===== src/rtl/tinyml_hw_accel_pkg.sv =====
// Shared types and frame-geometry helpers for the camera-to-accelerator frame sequencer.
package tinyml_hw_accel_pkg;

  typedef enum logic [2:0] {
    ST_IDLE  = 3'd0,
    ST_CLEAR = 3'd1,
    ST_ARM   = 3'd2,
    ST_RUN   = 3'd3,
    ST_FLUSH = 3'd4,
    ST_DONE  = 3'd5
  } state_e;

  function automatic int unsigned in_pixels(input int unsigned in_w, input int unsigned in_h);
    return in_w * in_h;
  endfunction

  function automatic int unsigned out_bytes(input int unsigned out_w, input int unsigned out_h,
                                            input int unsigned bpp);
    return out_w * out_h * bpp;
  endfunction

  // Packed output is 32-bit words, so the byte total must split evenly into words.
  function automatic int unsigned out_words(input int unsigned out_w, input int unsigned out_h,
                                            input int unsigned bpp);
    return out_bytes(out_w, out_h, bpp) / 4;
  endfunction

  // The clear phase shares the flush timer, so it must fit inside the timeout range.
  function automatic bit frame_cfg_ok(input int unsigned out_w, input int unsigned out_h,
                                      input int unsigned bpp, input int unsigned rst_cycles,
                                      input int unsigned flush_timeout);
    return ((out_bytes(out_w, out_h, bpp) % 4) == 0) && (rst_cycles >= 1) &&
           (rst_cycles <= flush_timeout);
  endfunction

endpackage


===== src/rtl/tinyml_hw_accel_frame_cnt.sv =====
// Saturating, clearable event counter with terminal and one-before-terminal decodes.
module tinyml_hw_accel_frame_cnt #(
  parameter int unsigned W   = 20,
  parameter int unsigned MAX = 1
) (
  input  logic         clk,
  input  logic         rst_n,
  input  logic         clr_i,
  input  logic         inc_i,
  output logic [W-1:0] cnt_o,
  output logic         tc_c,
  output logic         pre_c
);

  localparam logic [W-1:0] MAX_V = W'(MAX);
  localparam logic [W-1:0] PRE_V = W'(MAX - 1);

  logic [W-1:0] cnt_q, cnt_d;

  always_comb begin
    cnt_d = cnt_q;
    if (clr_i) begin
      cnt_d = '0;
    end else if (inc_i && (cnt_q != MAX_V)) begin
      cnt_d = cnt_q + W'(1);
    end
  end

  always_ff @(posedge clk or negedge rst_n) begin
    if (!rst_n) begin
      cnt_q <= '0;
    end else begin
      cnt_q <= cnt_d;
    end
  end

  assign cnt_o = cnt_q;
  assign tc_c  = (cnt_q == MAX_V);
  assign pre_c = (cnt_q == PRE_V);

endmodule


===== src/rtl/tinyml_hw_accel_frame_ctrl.sv =====
// Frame sequencer: resets the pixel datapath, gates one camera frame of valid strobes
// into it, counts packed output words and reports done/error per frame.
module tinyml_hw_accel_frame_ctrl
  import tinyml_hw_accel_pkg::*;
#(
  parameter int unsigned IN_W          = 540,
  parameter int unsigned IN_H          = 540,
  parameter int unsigned OUT_W         = 192,
  parameter int unsigned OUT_H         = 192,
  parameter int unsigned BPP           = 3,
  parameter int unsigned RST_CYCLES    = 4,
  parameter int unsigned FLUSH_TIMEOUT = 1024,
  parameter int unsigned CNT_W         = 20
) (
  input  logic             clk,
  input  logic             rst_n,
  input  logic             start,
  input  logic             abort,
  input  logic             cam_sof,
  input  logic             cam_pixel_valid,
  output logic             accel_pixel_valid,
  output logic             accel_rst,
  input  logic             accel_out_valid,
  output logic             busy,
  output logic             done,
  output logic             error,
  output logic [CNT_W-1:0] in_pixel_cnt,
  output logic [CNT_W-1:0] out_word_cnt
);

  localparam int unsigned      IN_PIXELS = in_pixels(IN_W, IN_H);
  localparam int unsigned      OUT_WORDS = out_words(OUT_W, OUT_H, BPP);
  localparam logic [CNT_W-1:0] RST_LAST  = CNT_W'(RST_CYCLES - 1);

  if (!frame_cfg_ok(OUT_W, OUT_H, BPP, RST_CYCLES, FLUSH_TIMEOUT)) begin : g_cfg_bad
    $error("frame_ctrl: OUT_W*OUT_H*BPP must be a multiple of 4 and 1 <= RST_CYCLES <= FLUSH_TIMEOUT");
  end

  state_e state_q, state_d;
  logic   accel_rst_q, busy_q, done_q, error_q, error_d;

  logic             fwd_c, cnt_clr, pix_inc, word_inc, tmr_clr, tmr_inc, err_set, words_full;
  logic             pix_tc, pix_pre, word_tc, word_pre, tmr_tc, tmr_pre;
  logic [CNT_W-1:0] tmr_cnt;

  tinyml_hw_accel_frame_cnt #(.W(CNT_W), .MAX(IN_PIXELS)) u_pix_cnt (
    .clk   (clk),
    .rst_n (rst_n),
    .clr_i (cnt_clr),
    .inc_i (pix_inc),
    .cnt_o (in_pixel_cnt),
    .tc_c  (pix_tc),
    .pre_c (pix_pre)
  );

  tinyml_hw_accel_frame_cnt #(.W(CNT_W), .MAX(OUT_WORDS)) u_word_cnt (
    .clk   (clk),
    .rst_n (rst_n),
    .clr_i (cnt_clr),
    .inc_i (word_inc),
    .cnt_o (out_word_cnt),
    .tc_c  (word_tc),
    .pre_c (word_pre)
  );

  // Shared cycle timer: times the CLEAR hold, then the idle gap between words in FLUSH.
  tinyml_hw_accel_frame_cnt #(.W(CNT_W), .MAX(FLUSH_TIMEOUT)) u_tmr_cnt (
    .clk   (clk),
    .rst_n (rst_n),
    .clr_i (tmr_clr),
    .inc_i (tmr_inc),
    .cnt_o (tmr_cnt),
    .tc_c  (tmr_tc),
    .pre_c (tmr_pre)
  );

  always_comb begin
    state_d    = state_q;
    fwd_c      = 1'b0;
    cnt_clr    = 1'b0;
    pix_inc    = 1'b0;
    tmr_clr    = 1'b0;
    tmr_inc    = 1'b0;
    err_set    = 1'b0;
    word_inc   = accel_out_valid && (state_q inside {ST_ARM, ST_RUN, ST_FLUSH});
    words_full = word_tc || (word_inc && word_pre);

    case (state_q)
      ST_IDLE: begin
        if (start && !abort) begin
          state_d = ST_CLEAR;
          cnt_clr = 1'b1;
          tmr_clr = 1'b1;
        end
      end
      ST_CLEAR: begin
        if (tmr_cnt == RST_LAST) begin
          state_d = ST_ARM;
          tmr_clr = 1'b1;
        end else begin
          tmr_inc = 1'b1;
        end
      end
      ST_ARM: begin
        if (cam_pixel_valid && cam_sof) begin
          fwd_c   = 1'b1;
          pix_inc = 1'b1;
          state_d = pix_pre ? ST_FLUSH : ST_RUN;
        end
      end
      ST_RUN: begin
        if (cam_pixel_valid) begin
          if (cam_sof && !pix_tc) begin
            err_set = 1'b1;
            state_d = ST_DONE;
          end else begin
            fwd_c   = 1'b1;
            pix_inc = 1'b1;
            if (pix_pre) state_d = ST_FLUSH;
          end
        end
      end
      ST_FLUSH: begin
        tmr_clr = accel_out_valid;
        tmr_inc = !accel_out_valid;
        if (words_full) begin
          state_d = ST_DONE;
        end else if (tmr_tc || (tmr_pre && !accel_out_valid)) begin
          err_set = 1'b1;
          state_d = ST_DONE;
        end
      end
      ST_DONE: state_d = ST_IDLE;
      default: state_d = ST_IDLE;
    endcase

    if (word_inc && word_tc) err_set = 1'b1;

    // Abort freezes status and counters; the forwarded strobe is left as-is since the
    // datapath is about to be reset anyway.
    if (abort && (state_q != ST_IDLE)) begin
      state_d  = ST_IDLE;
      pix_inc  = 1'b0;
      word_inc = 1'b0;
      tmr_clr  = 1'b0;
      tmr_inc  = 1'b0;
      err_set  = 1'b0;
      cnt_clr  = 1'b0;
    end

    error_d = error_q;
    if (cnt_clr) begin
      error_d = 1'b0;
    end else if (err_set) begin
      error_d = 1'b1;
    end
  end

  always_ff @(posedge clk or negedge rst_n) begin
    if (!rst_n) begin
      state_q     <= ST_IDLE;
      accel_rst_q <= 1'b1;
      busy_q      <= 1'b0;
      done_q      <= 1'b0;
      error_q     <= 1'b0;
    end else begin
      state_q     <= state_d;
      accel_rst_q <= (state_d inside {ST_IDLE, ST_CLEAR, ST_DONE});
      busy_q      <= (state_d != ST_IDLE);
      done_q      <= (state_d == ST_DONE);
      error_q     <= error_d;
    end
  end

  assign accel_pixel_valid = fwd_c;
  assign accel_rst         = accel_rst_q;
  assign busy              = busy_q;
  assign done              = done_q;
  assign error             = error_q;

endmodule


===== config.mk =====
export PLATFORM = asap7
export DESIGN_NAME = tinyml_hw_accel_frame_ctrl
export DESIGN_NICKNAME = d
export VERILOG_FILES = /design/src/rtl/tinyml_hw_accel_pkg.sv /design/src/rtl/tinyml_hw_accel_frame_cnt.sv /design/src/rtl/tinyml_hw_accel_frame_ctrl.sv
export SDC_FILE = /design/constraint.sdc
export NUM_CORES = 1
export LEC_CHECK = 0
export CAP_MARGIN = 20
export CORE_MARGIN = 1
export CORE_UTILIZATION = 37
export CORNER = BC
export CTS_BUF_LIST = BUFx2_ASAP7_75t_R BUFx4_ASAP7_75t_R BUFx8_ASAP7_75t_R
export CTS_CLUSTER_SIZE = 30
export DETAILED_ROUTE_END_ITERATION = 16
export DONT_BUFFER_PORTS = 1
export PLACE_DENSITY = 0.63
export SYNTH_ARGS = -nofsm -noshare
export SYNTH_HDL_FRONTEND = slang
export SYNTH_SLANG_ARGS = --single-unit

===== constraint.sdc =====
# times in ps, capacitances in fF
create_clock -name clk -period 280 [get_ports clk]
set_clock_uncertainty 20 [all_clocks]
set_input_delay 28 -clock clk [delete_from_list [all_inputs] [get_ports clk]]
set_output_delay 28 -clock clk [all_outputs]
set_load 1 [all_outputs]

==> results.cfg, run 1 <==
[final_layout]
fin_cells = 642
diodes = 0
finalNetCount = 550
area_growth_pct = 14.8
design_area_um2 = 70.1
fillers = 842
drive_gt1_share_pct = 26.1

[global_route]
grt_pass1_vias = 4191
grt-ovfl-total = 0
grt_max_degree = 68
grt_usage_pct = 7.16
grt_pass1_wl_um = 2070

[job]
drv_cap = 0

[placed_design]
place.gp.congestion = 0.573
dp_slack_ps = 18.4
dpl-instance-area_um2 = 68.0
place.port_buffers = 0
dp.cells = 618
hpwl_um = 950

[clocking]
cts_setup_buffers = 0
numClockSinks = 67
cts-buffers-inserted = 9
cts_buffer_depth = 2
cts_tree = built
cts.clk_slew.worst_paths_ps = 18
clkLatencyLatePin_ps = 48
h-tree-depth = 3
cts-root-buf = BUFx4

[sta]
postLayoutSetupSlackWorst_ps = 9.47
final_max_slew_viol_count = 0
worst_pin_slew_ps = 236
fin_crit_ps = 271
final.setup.tns_ps = 0
relSlewSlack_pct = 26.3
final.period_utilization_pct = 96.6
finalSetupViolCount = 0
timing.fmax_mhz = 3700
rsz0062_at_grt = false
hold_violations = 0

[setup_path]
cp_top_family = simple AND/OR/NAND/NOR gates
cp_max_fo = 12
cp_common_cell = OR4x1
path_class = reg -> reg
worstPathCellList = INVx1 > OR4x1 > AO221x2 > OR4x1 > OR3x1 > AOI211x1 > BUFx2
worstPathRequired_ps = 294
cp_num_buf_inv = 2
cp_slowest_cell = DFFASRHQNx1
cp-end-kind = register
cp_slowest_stage_delay_ps = 57
worstPathArrival_ps = 285
critPathLaunchType = register

[floorplanning]
dieWidth_um = 14.8
die_h_um = 14.8
start_util_pct = 37.6
die-area_um2 = 220
core_area_um2 = 162
rows = 47
num_io_pins = 52

[synthesis]
yosysWarnings = 1
avgSynthCellArea_um2 = 0.137
synth_seq_area_share_pct = 41.6
async_flop_share_pct = 100
yosys_register_bits = 67
synth_cells = 444
ys_types = 34
mappedNetlistArea_um2 = 61.0
synth_ff_type = DFFASRHQNx1

[drt]
antenna_left = 0
vias_per_cell = 7.24
dr.pass1.iters = 4
drtIter0Drc = 95
routed_wl_um = 1280
wl_per_cell_um = 2.00
drc = 0
vias = 4647

[power]
peakVddDrop_uv = 3740
p_leak_uw = 0.0354
p_per_area_mw_per_mm2 = 12000

[hold_path]
hold_path_class = in -> async

[run_status]
outcome = completed
per-stage QoR:
step / power [µW] / util (%) / hold slack [ps]
2_1_floorplan: 561 / - / -17.8
3_3_place_gp: 603 / 41.9 / -1.37
3_5_place_dp: 607 / 41.9 / -0.709
4_1_cts: 846 / 43.1 / 4.56
5_1_grt: 877 / 43.1 / 1.61
6_report: 844 / 43.1 / 1.81
final timing paths:
path / startpoint / to / slack (ps) / cells after the start
min: rst_n / u_tmr_cnt.cnt_o[9] / 2 / 1
min in group clk: abort / u_word_cnt.cnt_o[13] / 4 / 4
max reg2reg: state_q[0] / u_word_cnt.cnt_o[7] / 9 / 7
max: state_q[0] / u_word_cnt.cnt_o[7] / 9 / 7
min reg2reg: u_pix_cnt.cnt_o[5] / u_pix_cnt.cnt_o[6] / 33 / 2
max in group asynchronous: rst_n / accel_rst / 167 / 1
worst register-to-register path, stage delays in order, from the launching register on:
cell,delay (ps)
DFFASRHQNx1,57
INVx1,14
OR4x1,31
AO221x2,39
OR4x1,43
OR3x1,27
AOI211x1,11
BUFx2,15
what timing repair did:
item	4_1_cts	5_1_grt
resized for setup	0	1
endpoints found under the hold margin	81	0
hold buffers	8	0
endpoints found under the setup margin	0	1
layout by cell type (no fill, tap or decap), types with 6 or more instances in the layout:
cell         count
AND2x2          25
AND3x1          27
AND4x1          16
AND5x1           7
AO21x1          12
AOI21x1          6
BUFx2            8
BUFx3           30
BUFx4            9
DFFASRHQNx1     67
INVx1           66
NAND2x1         19
NOR2x1          14
OA211x2         18
OA21x2           9
OAI21x1         26
OR2x2           11
OR3x1           35
OR4x1           22
OR5x1           11
TIEHIx1         67
XNOR2x2         14
report_power, final:
part	switching, µW	internal [µW]	total [µW]
sequential	24.9	250	275
clock	142	89.4	231
combinational	197	141	337
flip-flops by register name, indices dropped and copies added, names as in the netlist:
register / count
state_q: 3
error: 1
busy: 1
u_tmr_cnt.cnt_o: 20
accel_rst: 1
u_word_cnt.cnt_o: 20
done: 1
u_pix_cnt.cnt_o: 20
cell usage after synthesis, drive strengths merged (4+ instances only):
library cell	instances	area, µm²
NOR2	14	1.22
AND5	7	0.816
INV	66	2.89
AND3	27	2.36
OR3	35	3.06
OA211	18	2.10
OA31	4	0.875
NAND2	19	1.66
OR2	11	0.962
AOI21	6	0.700
DFFASRHQN	67	25.4
OR5	11	1.28
OR4	23	2.36
XNOR2	15	2.42
AND4	16	1.63
OAI21	26	3.03
AND2	26	2.33
BUF	16	1.25
AO21	12	1.05
OA21	9	0.919
routing by layer:
metal / routed length, µm / global-route usage (%)
M5: 40 / 2.16
M3: 616 / 13.6
M6: 0 / 0
M2: 491 / 16.5
M7: 0 / 0
M4: 133 / 2.79
final cells by class:
type	count	area, µm²	share of cell area, %
Multi-Input combinational cell	294	31.5	44.9
Tap cell	94	2.74	3.91
Sequential cell	67	25.4	36.2
Timing Repair Buffer	38	3.21	4.58
Inverter	66	2.89	4.12
Clock inverter	7	0.525	0.749
Clock buffer	9	0.919	1.31
Tie cell	67	2.93	4.18
cell families (layout without fill, tap and decap cells):
| group | count (synthesis) | after routing | share of synthesized area [%] |
|---|---|---|---|
| simple gates | 193 | 193 | 30.1 |
| buf+inv | 82 | 120 | 6.78 |
| other cells | 1 | 67 | 0.0717 |
| xor+xnor | 16 | 16 | 4.23 |
| compound gates | 85 | 85 | 17.2 |
| flops | 67 | 67 | 41.6 |
(Power assumes the default switching activity.)
==> inputs of run 2 (changes only) <==
--- a/config.mk
+++ b/config.mk
@@ -13,7 +13,7 @@
 export CTS_CLUSTER_SIZE = 30
 export DETAILED_ROUTE_END_ITERATION = 16
 export DONT_BUFFER_PORTS = 1
-export PLACE_DENSITY = 0.63
+export PLACE_DENSITY = 0.62
 export SYNTH_ARGS = -nofsm -noshare
 export SYNTH_HDL_FRONTEND = slang
 export SYNTH_SLANG_ARGS = --single-unit
==> run 2 against run 1 <==
Net effect: the run now ends with negative hold slack unresolved; critical path depth did not move; die area is the same; combinational power is essentially flat; critical path type unchanged; critical endpoint unchanged; largest power group unchanged.
==> results.cfg, run 2 (synthesis results as in run 1) <==
[clocking]
cts.clk_slew.worst_paths_ps = 16
cts_buffer_depth = 2
cts-root-buf = BUFx4
clkLatencyLatePin_ps = 49
cts_tree = built
cts-buffers-inserted = 9
cts_setup_buffers = 0
numClockSinks = 67
h-tree-depth = 3

[floorplanning]
die-area_um2 = 220
dieWidth_um = 14.8
rows = 47
core_area_um2 = 162
die_h_um = 14.8
num_io_pins = 52
start_util_pct = 37.6

[setup_path]
worstPathCellList = INVx1 > OR4x1 > AO221x2 > OR4x1 > OR3x1 > AOI211x1 > BUFx2
cp-end-kind = register
cp_top_family = simple AND/OR/NAND/NOR gates
worstPathRequired_ps = 293
cp_common_cell = OR4x1
cp_max_fo = 12
path_class = reg -> reg
cp_num_buf_inv = 2
worstPathArrival_ps = 282
cp_slowest_cell = DFFASRHQNx1
critPathLaunchType = register
cp_slowest_stage_delay_ps = 57

[hold_path]
hold_path_class = in -> async

[final_layout]
diodes = 0
area_growth_pct = 14.7
finalNetCount = 549
fillers = 875
layout_common_cells = 67 x DFFASRHQNx1, 67 x TIEHIx1, 66 x INVx1, 35 x OR3x1, 30 x BUFx3
drive_gt1_share_pct = 25.8
fin_cells = 640

[global_route]
grt-ovfl-total = 0
grt_max_degree = 68
grt_pass1_wl_um = 2050
grt_usage_pct = 7.11
grt_pass1_vias = 4045

[sta]
timing.fmax_mhz = 3720
final_max_slew_viol_count = 0
rsz0062_at_grt = false
final.setup.tns_ps = 0
whs_ps = -7.51
worst_pin_slew_ps = 265
final.period_utilization_pct = 96.0
relSlewSlack_pct = 17.1
finalSetupViolCount = 0
fin_crit_ps = 269
hold_violations = 11

[placed_design]
place.gp.congestion = 0.580
hpwl_um = 941
dp.cells = 618
place.port_buffers = 0

[power]
p_switching_uw = 354
peakVddDrop_uv = 3030
p_seq_share_pct = 32.5
p_int_uw = 494
pwr-share-clk_pct = 27.5
p_per_area_mw_per_mm2 = 12100
total_power_uw = 848
p_leak_uw = 0.0353
p_comb_share_pct = 39.9
swShare_pct = 41.7

[drt]
drc = 0
wl_per_cell_um = 1.99
vias = 4566
dr.pass1.iters = 4
vias_per_cell = 7.13
antenna_left = 0
routed_wl_um = 1270
drtIter0Drc = 112

[run_status]
outcome = finished, violations left
violations = negative hold slack

[job]
drv_cap = 0
run 2: cell count changes in the layout (fill, tap and decap cells not counted), sizes merged:
cell	previous run	this run
INV	73	71
run 2: timing repair:
| action | in CTS | in global routing |
|---|---|---|
| hold endpoints to repair | 81 | 0 |
| endpoints found under the setup margin | 0 | 1 |
| hold buffers | 7 | 0 |
| resized for setup | 0 | 1 |
run 2: path summary, 6_finish.rpt:
kind                                     startpoint                   end  slack (ps)  cells past startpoint
worst min register to register  u_tmr_cnt.cnt_o[15]   u_tmr_cnt.cnt_o[15]          33                      2
max in group asynchronous                     rst_n             accel_rst         177                      1
worst max register to register           state_q[0]   u_word_cnt.cnt_o[7]          11                      7
min in group clk                              start  u_word_cnt.cnt_o[18]           2                      5
worst min-delay path                          rst_n    u_tmr_cnt.cnt_o[8]          -8                      1
worst max-delay path                     state_q[0]   u_word_cnt.cnt_o[7]          11                      7
run 2: layout make-up:
class	count	area, µm²	share of cell area, %
Clock inverter	5	0.350	0.500
Timing Repair Buffer	37	3.13	4.48
Inverter	66	2.89	4.12
Clock buffer	10	1.09	1.56
Tap cell	94	2.74	3.92
Sequential cell	67	25.4	36.3
Tie cell	67	2.93	4.19
Multi-Input combinational cell	294	31.5	44.9
run 2: layer usage:
layer,global-route usage [%],part of all wire (%),wire [µm]
M2,16.4,39,496
M3,13.3,48,607
M4,2.87,9.6,122
M5,2.38,3.7,47
M6,0,0,0
M7,0,0,0
run 2: worst register-to-register path, delay by kind of cell, from the launching register on:
family                 cells  stage delay [ps]
buffers and inverters      2               28
AND/OR/NAND/NOR            3               97
flip-flops                 1               57
AO/OA/AOI/OAI              2               51
run 2: power groups by stage:
stage | Combinational [µW] | Clock [µW] | Sequential (µW)
after floorplan | 276 | 0 | 285
after global placement | 326 | 0 | 281
after detailed placement | 327 | 0 | 282
after CTS | 339 | 239 | 276
after global routing | 355 | 250 | 277
final | 339 | 234 | 276
run 2: stage by stage:
step / area [µm²] / utilization, % / hold WS [ps] / setup WS, ps
3_5_place_dp: 68.0 / 41.9 / -0.878 / 17.2
6_report: 70.0 / 43.1 / -7.51 / 11.3
4_1_cts: 70.0 / 43.1 / 0.844 / 4.08
2_1_floorplan: 63.9 / - / -17.8 / 16.8
3_3_place_gp: 68.0 / 41.9 / -0.778 / 20.8
5_1_grt: 70.0 / 43.1 / 1.97 / 2.34
==> inputs of run 3 (changes only) <==
--- a/config.mk
+++ b/config.mk
@@ -13,7 +13,10 @@
 export CTS_CLUSTER_SIZE = 30
 export DETAILED_ROUTE_END_ITERATION = 16
 export DONT_BUFFER_PORTS = 1
+export HOLD_SLACK_MARGIN = 8.0
 export PLACE_DENSITY = 0.62
 export SYNTH_ARGS = -nofsm -noshare
 export SYNTH_HDL_FRONTEND = slang
+export SYNTH_HIERARCHICAL = 1
+export SYNTH_MINIMUM_KEEP_SIZE = 0
 export SYNTH_SLANG_ARGS = --single-unit
==> run 3 against run 2 <==
Net effect: fmax fell by 14%; critical endpoint is now u_pix_cnt/cnt_o[17]; the run ends with negative setup slack unresolved; count of clock-buffer cells in the layout down 1; highest routed layer unchanged; first-iteration DRC count fell by 24%.
==> results.cfg, run 3 <==
[run_status]
outcome = finished, violations left
violations = negative setup slack

[global_route]
grt-ovfl-total = 0
grt_usage_pct = 7.59
grt_max_degree = 68
grt_pass1_vias = 4513
grt_pass1_wl_um = 2110

[drt]
drc = 0
dr.pass1.iters = 3
antenna_left = 0
wl_per_cell_um = 1.78
vias_per_cell = 6.54
drtIter0Drc = 85
routed_wl_um = 1300
vias = 4787

[job]
drv_cap = 0

[clocking]
cts-root-buf = BUFx4
cts_buffer_depth = 2
numClockSinks = 67
clkLatencyLatePin_ps = 47
cts-buffers-inserted = 9
cts.clk_slew.worst_paths_ps = 17
cts_tree = built
h-tree-depth = 3

[power]
p_leak_uw = 0.0485
total_power_uw = 971
p_comb_share_pct = 46.2
p_switching_uw = 384
pwr-share-clk_pct = 23.7
p_int_uw = 587
p_seq_share_pct = 30.1
p_per_area_mw_per_mm2 = 12600
peakVddDrop_uv = 3920
swShare_pct = 39.5

[final_layout]
final_common_cell = BUFx3
area_growth_pct = 27.9
design_area_um2 = 77.2
drive_gt1_share_pct = 39.3
fillers = 849
layout_common_cells = 103 x BUFx3, 79 x INVx1, 67 x DFFASRHQNx1, 67 x TIEHIx1, 39 x AND3x1
register_area_um2 = 25.4
multi_input_area_um2 = 30.5
diodes = 0
finalNetCount = 640

[setup_path]
cp_slowest_stage_delay_ps = 46
worstPathRequired_ps = 294
r2r-end = u_pix_cnt/cnt_o[17]
critPathLaunchType = register
r2r_slack_ps = -33
worstPathCellList = NOR2x1 > AND3x1 > AND5x1 > AND2x2 > INVx2 > AND3x4 > AOI21x1 > AND3x4 > INVx4 > OR4x2 > OR4x2 > AOI21x1
timing.rr.start = u_pix_cnt/cnt_o[13]
r2r_cells = 12
cp-end-kind = register
path_class = reg -> reg
cp_slowest_cell = DFFASRHQNx1
cp_max_fo = 7
worstPathArrival_ps = 327

[placed_design]
place.port_buffers = 0
dp_slack_ps = -36.3
dpl-instance-area_um2 = 72.9
place.gp.congestion = 0.563
hpwl_um = 990

[synthesis]
avgSynthCellArea_um2 = 0.134
synth_ff_type = DFFASRHQNx1
yosysWarnings = 35
synth-compound-area-share_pct = 12.2
async_flop_share_pct = 100
synth_comb_area_leader = simple AND/OR/NAND/NOR gates
synth-xor-area-share_pct = 4.61
mappedNetlistArea_um2 = 60.4
synth-simple-area-share_pct = 32.8
synthTopCellsByArea = DFFASRHQNx1 42%, INVx1 6.2%, AND3x1 6.1%
synthAdderAreaFrac_pct = 0
ys_types = 40
synthTopCellsByCount = 85 x INVx1, 67 x DFFASRHQNx1, 42 x AND3x1
yosys.area.top_type = DFFASRHQNx1
synth_seq_area_share_pct = 42.1
synth_top_cell_area_share_pct = 42.1
yosys_register_bits = 67
synth_cells = 452
yosysMostFrequentCell = INVx1

[floorplanning]
num_io_pins = 52
die-area_um2 = 218
dieWidth_um = 14.8
core_area_um2 = 162
rows = 47
die_h_um = 14.8
start_util_pct = 37.3

[hold_path]
hold_path_class = in -> async

[sta]
timing.fmax_mhz = 3190
final_max_slew_viol_count = 0
relSlewSlack_pct = 28.4
postLayoutSetupSlackWorst_ps = -33.1
fin_crit_ps = 313
rsz0062_at_grt = true
final.period_utilization_pct = 112
hold_violations = 0
finalSetupViolCount = 20
worst_pin_slew_ps = 229
[run 3: cell count changes after synthesis, sizes merged, moves of 4 or more]
cell   change
OR4        +4
AND2       +4
OAI21     -12
AND3      +17
INV       +20
AND4       -4
OA211     -10
[run 3: critical path, delay by kind of cell (launching register included)]
family / cells / cell delay, ps
flops: 1 / 46
buf+inv: 2 / 13
simple gates: 8 / 198
compound gates: 2 / 20
[run 3: cells by family (layout without fill, tap and decap cells)]
family | Yosys count | in the layout
xor+xnor | 17 | 17
simple gates | 203 | 203
buf+inv | 99 | 222
other cells | 4 | 67
flops | 67 | 67
compound gates | 62 | 62
[run 3: power by group through the flow]
stage	logic, µW	clock network [µW]	registers, µW
6_report	449	230	292
4_1_cts	426	235	292
5_1_grt	470	247	294
3_5_place_dp	397	0	299
2_1_floorplan	274	0	301
3_3_place_gp	394	0	298
[run 3: what timing repair did]
item | CTS | global route
setup endpoints to repair | 25 | 38
setup buffers | 5 | 6
gates resized for setup | 2 | 11
hold buffers | 18 | 1
pin swaps | 5 | 23
hold endpoints to repair | 81 | 1
gates cloned | 0 | 0
[run 3: final cells by class]
class,instances,share of cell area (%)
Timing Repair Buffer,120,13.3
Tie cell,67,3.80
Tap cell,94,3.55
Multi-Input combinational cell,282,39.5
Clock buffer,9,1.19
Inverter,86,5.10
Sequential cell,67,32.9
Clock inverter,7,0.680
[run 3: layer usage]
layer / vias to the layer above / wire length [µm] / GRT usage (%)
M7: - / 0 / 0
M6: 0 / 0 / 0
M5: 0 / 51 / 2.61
M4: 44 / 108 / 2.10
M3: 267 / 649 / 15.7
M2: 2637 / 491 / 16.7
M1: 1839 / - / -
[run 3: how the worst max path moves through the flow]
stage	startpoint	to	depth (start not counted)
after floorplan	u_pix_cnt/cnt_o[19]	u_pix_cnt/cnt_o[10]	13
after global placement	u_pix_cnt/cnt_o[10]	u_pix_cnt/cnt_o[17]	12
after detailed placement	u_pix_cnt/cnt_o[19]	u_pix_cnt/cnt_o[17]	12
after CTS	u_pix_cnt/cnt_o[19]	u_pix_cnt/cnt_o[17]	12
after global routing	u_pix_cnt/cnt_o[13]	u_pix_cnt/cnt_o[17]	12
final	u_pix_cnt/cnt_o[13]	u_pix_cnt/cnt_o[17]	12
[run 3: metrics by stage]
step	hold WS, ps	TNS, ps	instances	utilization [%]
after floorplan	-17.8	-479	515	-
after global placement	-0.595	-365	686	45.1
after detailed placement	-0.653	-466	686	45.1
after CTS	9.45	-463	725	47.1
after global routing	8.36	-547	732	47.7
final	3.17	-399	732	47.7
